**config.mk**
```make
export PLATFORM = ihp-sg13g2
export DESIGN_NAME = instruction_fetch
export DESIGN_NICKNAME = d
export VERILOG_FILES = /design/src/rtl/cpu_defs.sv /design/src/rtl/fetch_next_pc.sv /design/src/rtl/instruction_fetch.sv
export SDC_FILE = /design/constraint.sdc
export NUM_CORES = 1
export LEC_CHECK = 0
export ABC_CLOCK_PERIOD_IN_PS = 4200
export BUFFER_PORTS_ARGS = -buffer_cell sg13g2_buf_2
export CORE_MARGIN = 20
export CORE_UTILIZATION = 35
export DETAILED_ROUTE_END_ITERATION = 10
export PLACE_DENSITY = 0.64
export SLEW_MARGIN = 20
export SYNTH_ARGS = -nofsm -noshare
export SYNTH_HDL_FRONTEND = slang
export SYNTH_SLANG_ARGS = --single-unit
export TNS_END_PERCENT = 10
```
**constraint.sdc**
```tcl
create_clock -name CLK -period 4.2 [get_ports CLK]
set_input_delay 0.84 -clock CLK [delete_from_list [all_inputs] [get_ports CLK]]
set_output_delay 0.84 -clock CLK [all_outputs]
set_load 0.01 [all_outputs]
```
**src/rtl/cpu_defs.sv**
```systemverilog
// cpu_defs: shared opcodes, fetch state encoding and default reset PC
package cpu_defs;
  localparam logic [7:0] OP_J = 8'h06;
  localparam logic [7:0] OP_BEQ = 8'h07;
  localparam logic [7:0] OP_BNE = 8'h0D;
  localparam logic [31:0] DEFAULT_RESET_PC = 32'h0000_0000;
  typedef enum logic [1:0] {S_IDLE, S_REQ, S_EXEC} fetch_state_t;
endpackage

```
**src/rtl/fetch_next_pc.sv**
```systemverilog
// fetch_next_pc: combinational next-PC adder with opcode-qualified take mux
module fetch_next_pc
  import cpu_defs::*;
(
  input  logic [31:0] PC,
  input  logic [31:0] INSTRUCTION,
  input  logic        BRANCH,
  input  logic        BRANCHNEQ,
  input  logic        JUMP,
  input  logic        ZERO,
  output logic [31:0] NEXT_PC
);
  logic [7:0] opcode;
  logic take;
  logic [31:0] pc4;
  logic [31:0] off;
  logic unused_low;
  assign unused_low = ^INSTRUCTION[15:0];
  // Flags only count for j/beq/bne, so junk flags on other opcodes cannot redirect
  always_comb begin
    opcode = INSTRUCTION[31:24];
    take = (opcode == OP_J) ? JUMP :
           (opcode == OP_BEQ) ? (BRANCH & ZERO) :
           (opcode == OP_BNE) ? (BRANCHNEQ & ~ZERO) : 1'b0;
    pc4 = PC + 32'd4;
    off = {{22{INSTRUCTION[23]}}, INSTRUCTION[23:16], 2'b00};
    NEXT_PC = take ? pc4 + off : pc4;
  end
endmodule

```
**src/rtl/instruction_fetch.sv**
```systemverilog
// instruction_fetch: PC/IMEM handshake FSM; CPU_FETCH_PERF_EN adds perf counters
module instruction_fetch
  import cpu_defs::*;
#(
  parameter logic [31:0] RESET_PC = DEFAULT_RESET_PC
) (
  input  logic        CLK,
  input  logic        RESET,
  input  logic        BRANCH,
  input  logic        BRANCHNEQ,
  input  logic        JUMP,
  input  logic        ZERO,
  input  logic        STALL,
  output logic        IMEM_READ,
  output logic [31:0] IMEM_ADDRESS,
  input  logic [31:0] IMEM_READDATA,
  input  logic        IMEM_BUSYWAIT,
  output logic [31:0] INSTRUCTION,
  output logic [31:0] PC,
  output logic        INSTR_VALID
`ifdef CPU_FETCH_PERF_EN
  ,
  output logic [31:0] INSTR_COUNT,
  output logic [31:0] STALL_COUNT
`endif
);
  fetch_state_t state, state_next;
  logic [31:0] next_pc;
  logic fetch_done, exec_done;

  fetch_next_pc u_next_pc (
    .PC(PC),
    .INSTRUCTION(INSTRUCTION),
    .BRANCH(BRANCH),
    .BRANCHNEQ(BRANCHNEQ),
    .JUMP(JUMP),
    .ZERO(ZERO),
    .NEXT_PC(next_pc)
  );

  assign fetch_done = (state == S_REQ) && !IMEM_BUSYWAIT;
  assign exec_done = (state == S_EXEC) && !STALL;

  // State register; reset abandons any outstanding read
  always_ff @(posedge CLK)
    state <= !RESET ? S_IDLE : state_next;

  // Next state and memory request, decoded from state/PC only
  always_comb begin
    state_next = state;
    state_next = (state == S_IDLE) ? S_REQ :
                 (state == S_REQ) ? (IMEM_BUSYWAIT ? S_REQ : S_EXEC) :
                 (state == S_EXEC) ? (STALL ? S_EXEC : S_REQ) : S_IDLE;
    IMEM_READ = (state == S_REQ);
    IMEM_ADDRESS = PC;
  end

  // Capture the instruction on fetch, advance PC when execution leaves
  always_ff @(posedge CLK)
    if (!RESET) begin
      PC <= RESET_PC;
      INSTRUCTION <= '0;
      INSTR_VALID <= 1'b0;
    end else begin
      if (fetch_done) begin
        INSTRUCTION <= IMEM_READDATA;
        INSTR_VALID <= 1'b1;
      end
      if (exec_done) begin
        PC <= next_pc;
        INSTR_VALID <= 1'b0;
      end
    end

`ifdef CPU_FETCH_PERF_EN
  // Count completed instructions and every cycle lost to busywait or stall
  always_ff @(posedge CLK)
    if (!RESET) begin
      INSTR_COUNT <= '0;
      STALL_COUNT <= '0;
    end else begin
      if (exec_done) INSTR_COUNT <= INSTR_COUNT + 32'd1;
      if ((state == S_REQ && IMEM_BUSYWAIT) || (state == S_EXEC && STALL))
        STALL_COUNT <= STALL_COUNT + 32'd1;
    end
`endif
endmodule

```
==> results.sh, run 1 <==
export IMPL_drive_above_1_share=0.161
export IMPL_wl_metal2_mm=12.0
export IMPL_synth_seq_cells=65
export IMPL_numCtsBuffers=17
export IMPL_worst_pin_slew_ns=0.536
export IMPL_fmax_mhz=367
export IMPL_first_global_vias=6132
export IMPL_crit_arrival_ns=2.91
export IMPL_syn_area_per_cell_um2=12.9
export IMPL_cts_max_path_buffers=2
export IMPL_fp_dieH_um=216
export IMPL_final_antenna_net_count=0
export IMPL_finalSetupViolations=0
export IMPL_startpoint_type="flop"
export IMPL_place_congestion=0.587
export IMPL_end_kind="flop"
export IMPL_ys_warn_count=1
export IMPL_relSlewSlack=0.786
export IMPL_route_vias_total=6103
export IMPL_synth_area_leader_cell="dfrbpq_1"
export IMPL_finClkSkew_ns=0.0138
export IMPL_peakVddDrop_v=0.00301
export IMPL_io_pins=138
export IMPL_outcome="finished, violations left"
export IMPL_core_um2=29800
export IMPL_p_leak_nw=1120
export IMPL_violations="fanout limit"
export IMPL_grt_max_degree=17
export IMPL_clock_latency_ns=0.30
export IMPL_fp_row_count=45
export IMPL_report_final_slew_viol_count=0
export IMPL_tapCellCount=0
export IMPL_final_seq_area_um2=3180
export IMPL_yosysMostFrequentCell="buf_1"
export IMPL_antenna_found_initial=0
export IMPL_die_x_um=216
export IMPL_yosys_top_cells_area="dfrbpq_1, a21oi_1, buf_1, nand2_1, mux2_1"
export IMPL_clock_sinks=65
export IMPL_yosys_area_top_type_share=0.295
export IMPL_yosysUniqueCellTypes=38
export IMPL_htree_num_levels=4
export IMPL_layout_setup_ws_ns=1.47
export IMPL_postCtsSetupRepairBufs=0
export IMPL_io_buffers=133
export IMPL_firstDrtPassIters=4
export IMPL_tritoncts="built"
export IMPL_ys_seq_area_frac=0.295
export IMPL_ys_flop_type="dfrbpq_1"
export IMPL_cts_resized=0
export IMPL_worstPathRequired_ns=4.39
export IMPL_rsz0062_at_grt="false"
export IMPL_crit_fanout=8
export IMPL_initial_core_util=0.362
export IMPL_synth_common_cells="buf_1, nand2_1, a21oi_1"
export IMPL_nFillCells=1888
export IMPL_drv_fanout=1
export IMPL_overflow=0
export IMPL_syn_area_um2=10800
export IMPL_viasPerCell=5.97
export IMPL_finalCritPeriodShare=0.649
export IMPL_period_minus_slack_ns=2.73
export IMPL_wl_metal3_mm=13.0
export IMPL_critical_path_class="flop to flop"
export IMPL_gr_usage_all_layers=0.0752
export IMPL_grt_pass1_wl_mm=40.4
export IMPL_synthToLayoutAreaGrowth_pct=18.6
export IMPL_synth_cells=835
export IMPL_routed_wl_mm=25.7
export IMPL_multi_input_area_um2=6400
export IMPL_min_delay_path_class="flop to flop"
export IMPL_hold_viol=0
export IMPL_tns_ns=0
export IMPL_power_density_nw_per_um2=143
export IMPL_final_nets=1050
export IMPL_avgRoutedWirePerCell_um=25.2
export IMPL_path_clk_slew_ns=0.03
export IMPL_drt_iter0_drc=321
export IMPL_die_area_um2=46500
export IMPL_num_antenna_cells=0
export IMPL_dpl_hpwl_mm=20.8
export IMPL_hold_buffers=0
export IMPL_drv_cap=0
export IMPL_wl_metal4_um=722
export IMPL_pre_cts_slack_ns=1.50
export IMPL_root_buffer="buf_8"
export IMPL_drc=0
## logic make-up after synthesis
family / count (synthesis) / share of synthesized area
AND/OR/NAND/NOR: 406 / 0.348
flip-flops: 65 / 0.295
buffers and inverters: 142 / 0.111
AO/OA/AOI/OAI: 161 / 0.150
XOR/XNOR: 26 / 0.0350
multiplexers: 33 / 0.0592
other: 2 / 0.00135
## per-layer routing
layer,track usage,up-vias,part of all wire
Metal1,-,3179,-
Metal5,0,-,0.00086
Metal3,0.137,134,0.50
Metal4,0,2,0.028
Metal2,0.166,2788,0.47
## final timing paths
check                               start                       endpoint  slack [ns]  depth (start not counted)
max          IMEM_ADDRESS[7]$_SDFFE_PN0P_  IMEM_ADDRESS[31]$_SDFFE_PN0P_        1.47                         12
min           INSTRUCTION[8]$_SDFFE_PN0P_    INSTRUCTION[8]$_SDFFE_PN0P_        0.31                          2
max reg2reg  IMEM_ADDRESS[7]$_SDFFE_PN0P_  IMEM_ADDRESS[31]$_SDFFE_PN0P_        1.47                         12
min reg2reg   INSTRUCTION[8]$_SDFFE_PN0P_    INSTRUCTION[8]$_SDFFE_PN0P_        0.31                          2
## per-stage QoR
| step | total power, mW | hold WS (ns) | std cells | util | instance area [um2] |
|---|---|---|---|---|---|
| after floorplan | 0.960 | 0.308 | 902 | - | 11300 |
| after global placement | 1.01 | 0.295 | 991 | 0.401 | 12000 |
| after detailed placement | 1.01 | 0.300 | 991 | 0.401 | 12000 |
| after CTS | 1.85 | 0.308 | 1023 | 0.429 | 12800 |
| after global routing | 1.90 | 0.328 | 1023 | 0.429 | 12800 |
| final | 1.83 | 0.306 | 1023 | 0.429 | 12800 |
## sequential cells by signal, indices dropped and copies added, names as in the netlist
name	count
IMEM_ADDRESS	30
INSTRUCTION	32
INSTR_VALID	1
state	2
## critical path: stages (launching register included)
cell and delay, ns:
dfrbpq_1 0.22, buf_1 0.18, and4_1 0.25, nand4_1 0.20, buf_1 0.22, nor4_2 0.35, a21oi_2 0.09, nor4_2 0.22
nand3_1 0.13, a221oi_1 0.28, nor2_2 0.10, a221oi_1 0.18, mux2_1 0.19
## cell type report
| cell class | count | share of cell area |
|---|---|---|
| clock buffers | 17 | 0.0586 |
| repair buffers | 211 | 0.139 |
| tie cells | 69 | 0.0391 |
| multi-input cells | 626 | 0.500 |
| inverters | 20 | 0.00851 |
| flip-flops and latches | 65 | 0.249 |
| clock inverters | 15 | 0.00638 |
## cells in the final DEF (no fill, tap or decap), types with 32 or more instances in the layout
master	count
a21oi_1	78
nand2_1	81
inv_1	35
o21ai_1	40
dfrbpq_1	65
nand3_1	32
nor2_1	73
buf_2	133
tiehi	65
buf_1	78
and2_1	33
nand2b_1	43
## power by group
group / internal, mW / switching (mW)
sequential: 0.863 / 0.0130
clock: 0.580 / 0.251
combinational: 0.0574 / 0.0692
total: 1.50 / 0.333
Note: power is estimated with default switching activity, not from simulation.
==> run 2, diff against run 1 <==
--- a/config.mk
+++ b/config.mk
@@ -5,12 +5,12 @@
 export SDC_FILE = /design/constraint.sdc
 export NUM_CORES = 1
 export LEC_CHECK = 0
-export ABC_CLOCK_PERIOD_IN_PS = 4200
+export ABC_CLOCK_PERIOD_IN_PS = 2500
 export BUFFER_PORTS_ARGS = -buffer_cell sg13g2_buf_2
 export CORE_MARGIN = 20
 export CORE_UTILIZATION = 35
 export DETAILED_ROUTE_END_ITERATION = 10
-export PLACE_DENSITY = 0.64
+export PLACE_DENSITY = 0.66
 export SLEW_MARGIN = 20
 export SYNTH_ARGS = -nofsm -noshare
 export SYNTH_HDL_FRONTEND = slang
==> constraint.sdc (replaced) <==
create_clock -name CLK -period 2.5 [get_ports CLK]
set_input_delay 0.5 -clock CLK [delete_from_list [all_inputs] [get_ports CLK]]
set_output_delay 0.5 -clock CLK [all_outputs]
set_load 0.01 [all_outputs]
==> run 2 against run 1 <==
The flow still finishes with violations (fanout limit). Core utilization up 0.89 points. Total power up 68%. Hold slack better by 0.0023 ns. Non-clock buffer count up 27. Clock-buffer cell count unchanged. Fmax up 18%. Sequential share of layout area down 0.51 points. Worst setup slack worse by 1.3 ns. Sequential cell count unchanged. Clock power up 67%. Register-to-register slack worse by 1.3 ns. Highest routed layer unchanged.
==> results.sh, run 2 (synthesis gave the netlist of run 1 again) <==
export IMPL_finalSetupViolations=0
export IMPL_dpl_hpwl_mm=21.4
export IMPL_drc=0
export IMPL_r2r_start="IMEM_ADDRESS[8]$_SDFFE_PN0P_"
export IMPL_firstDrtPassIters=5
export IMPL_avgRoutedWirePerCell_um=25.2
export IMPL_outcome="finished, violations left"
export IMPL_clock_sinks=65
export IMPL_layout_common_cells="buf_2, buf_1, nand2_1"
export IMPL_fp_row_count=45
export IMPL_drt_iter0_drc=299
export IMPL_antenna_found_initial=0
export IMPL_crit_family="simple AND/OR/NAND/NOR gates"
export IMPL_final_nets=1077
export IMPL_rr_endpoint="IMEM_ADDRESS[28]$_SDFFE_PN0P_"
export IMPL_cts_max_path_buffers=2
export IMPL_overflow=0
export IMPL_largest_reg_flops=32
export IMPL_whs_path_depth=2
export IMPL_period_minus_slack_ns=2.31
export IMPL_r2r_cells=12
export IMPL_final_antenna_net_count=0
export IMPL_hp_start="INSTRUCTION[9]$_SDFFE_PN0P_"
export IMPL_power_density_nw_per_um2=236
export IMPL_clock_latency_ns=0.31
export IMPL_route_vias_total=6151
export IMPL_htree_num_levels=4
export IMPL_routed_wl_mm=26.5
export IMPL_worstPathRequired_ns=2.67
export IMPL_hold_slack_ns=0.308
export IMPL_gr_usage_all_layers=0.0776
export IMPL_hold_end="INSTRUCTION[9]$_SDFFE_PN0P_"
export IMPL_numCtsBuffers=17
export IMPL_synthToLayoutAreaGrowth_pct=21.1
export IMPL_p_leak_nw=1100
export IMPL_top_register="INSTRUCTION"
export IMPL_nFillCells=1890
export IMPL_crit_arrival_ns=2.49
export IMPL_drive_above_1_share=0.170
export IMPL_fmax_mhz=433
export IMPL_report_final_slew_viol_count=0
export IMPL_crit_slowest_cell="dfrbpq_1"
export IMPL_worstSetupStartpoint="IMEM_ADDRESS[8]$_SDFFE_PN0P_"
export IMPL_hold_viol=0
export IMPL_finClkSkew_ns=0.0202
export IMPL_relSlewSlack=0.841
export IMPL_min_delay_path_class="flop to flop"
export IMPL_first_global_vias=6270
export IMPL_tapCellCount=0
export IMPL_final_common_cell="buf_2"
export IMPL_worst_pin_slew_ns=0.398
export IMPL_reg2reg_slack_ns=0.19
export IMPL_io_pins=138
export IMPL_finalCritPeriodShare=0.924
export IMPL_violations="fanout limit"
export IMPL_path_common_cell="buf_1"
export IMPL_crit_chain="and4_1 > nand4_1 > buf_1 > buf_1 > nor4_2 > buf_1 > xnor2_1 > nor4_1 > and3_1 > nor2_1 > mux2_1 > mux2_1"
export IMPL_critical_path_class="flop to flop"
export IMPL_end_kind="flop"
export IMPL_drv_cap=0
export IMPL_wl_metal2_mm=12.6
export IMPL_crit_fanout=8
export IMPL_path_clk_slew_ns=0.03
export IMPL_max_stage_delay_ns=0.25
export IMPL_viasPerCell=5.86
export IMPL_initial_core_util=0.362
export IMPL_num_antenna_cells=0
export IMPL_io_buffers=133
export IMPL_fp_dieH_um=216
export IMPL_core_um2=29800
export IMPL_place_congestion=0.595
export IMPL_root_buffer="buf_8"
export IMPL_die_x_um=216
export IMPL_rsz0062_at_grt="false"
export IMPL_tns_ns=0
export IMPL_drv_fanout=1
export IMPL_wl_metal4_um=822
export IMPL_wl_metal3_mm=13.0
export IMPL_startpoint_type="flop"
export IMPL_tritoncts="built"
export IMPL_crit_buf_inv=3
export IMPL_die_area_um2=46500
export IMPL_grt_max_degree=17
export IMPL_grt_pass1_wl_mm=41.5
export IMPL_peakVddDrop_v=0.00782
run 2: cell types whose count changed in the layout (fill, tap and decap cells not counted), moves of 2 or more:
cell	delta
buf_1	+20
buf_2	+3
buf_4	+4
nor2_1	-2
nor2_2	+2
nor4_1	-2
nor4_2	+2
run 2: tightest hold or removal path, stage by stage, from the launching register on:
cell	delay, ns
dfrbpq_1	0.18
nand2b_1	0.04
a21oi_1	0.05
run 2: how the worst max path moves through the flow:
stage / depth (start not counted) / slack [ns] / end
4_1_cts: 11 / 0.07 / IMEM_ADDRESS[28]$_SDFFE_PN0P_
2_1_floorplan: 15 / 0.37 / IMEM_ADDRESS[25]$_SDFFE_PN0P_
6_report: 12 / 0.19 / IMEM_ADDRESS[28]$_SDFFE_PN0P_
3_5_place_dp: 11 / 0.14 / IMEM_ADDRESS[30]$_SDFFE_PN0P_
3_3_place_gp: 11 / 0.15 / IMEM_ADDRESS[28]$_SDFFE_PN0P_
5_1_grt: 13 / 0.01 / IMEM_ADDRESS[31]$_SDFFE_PN0P_
run 2: timing repair:
action                                  in CTS  in global routing
hold buffers                                 0                  0
endpoints found under the setup margin       0                 10
gates resized for setup                      0                  7
setup buffers                                0                  8
run 2: cell type report:
cell class,instances,area (um2),area share
clock inverters,15,81.6,0.00625
clock buffers,17,749,0.0574
tie cells,69,501,0.0383
flip-flops and latches,65,3180,0.244
inverters,20,109,0.00833
repair buffers,238,2000,0.153
multi-input cells,626,6430,0.493
run 2: stage by stage:
stage	cells	worst slack (ns)	cell area, um2	power [mW]	util
floorplan	902	0.373	11300	1.61	-
global placement	1010	0.152	12100	1.69	0.406
detailed placement	1010	0.135	12100	1.70	0.406
CTS	1042	0.0653	12900	3.11	0.434
global route	1050	0.00985	13100	3.19	0.438
finish	1050	0.189	13100	3.08	0.438
run 2: per-layer routing:
metal   share of wire  track usage  up-vias
Metal5        0.00015            0        -
Metal4          0.031            0        2
Metal3           0.49        0.139      148
Metal2           0.48        0.175     2766
Metal1              -            -     3235
run 2: power breakdown:
group	switching (mW)	internal, mW
clock network	0.412	0.976
registers	0.0201	1.45
logic	0.121	0.0974
total	0.553	2.52
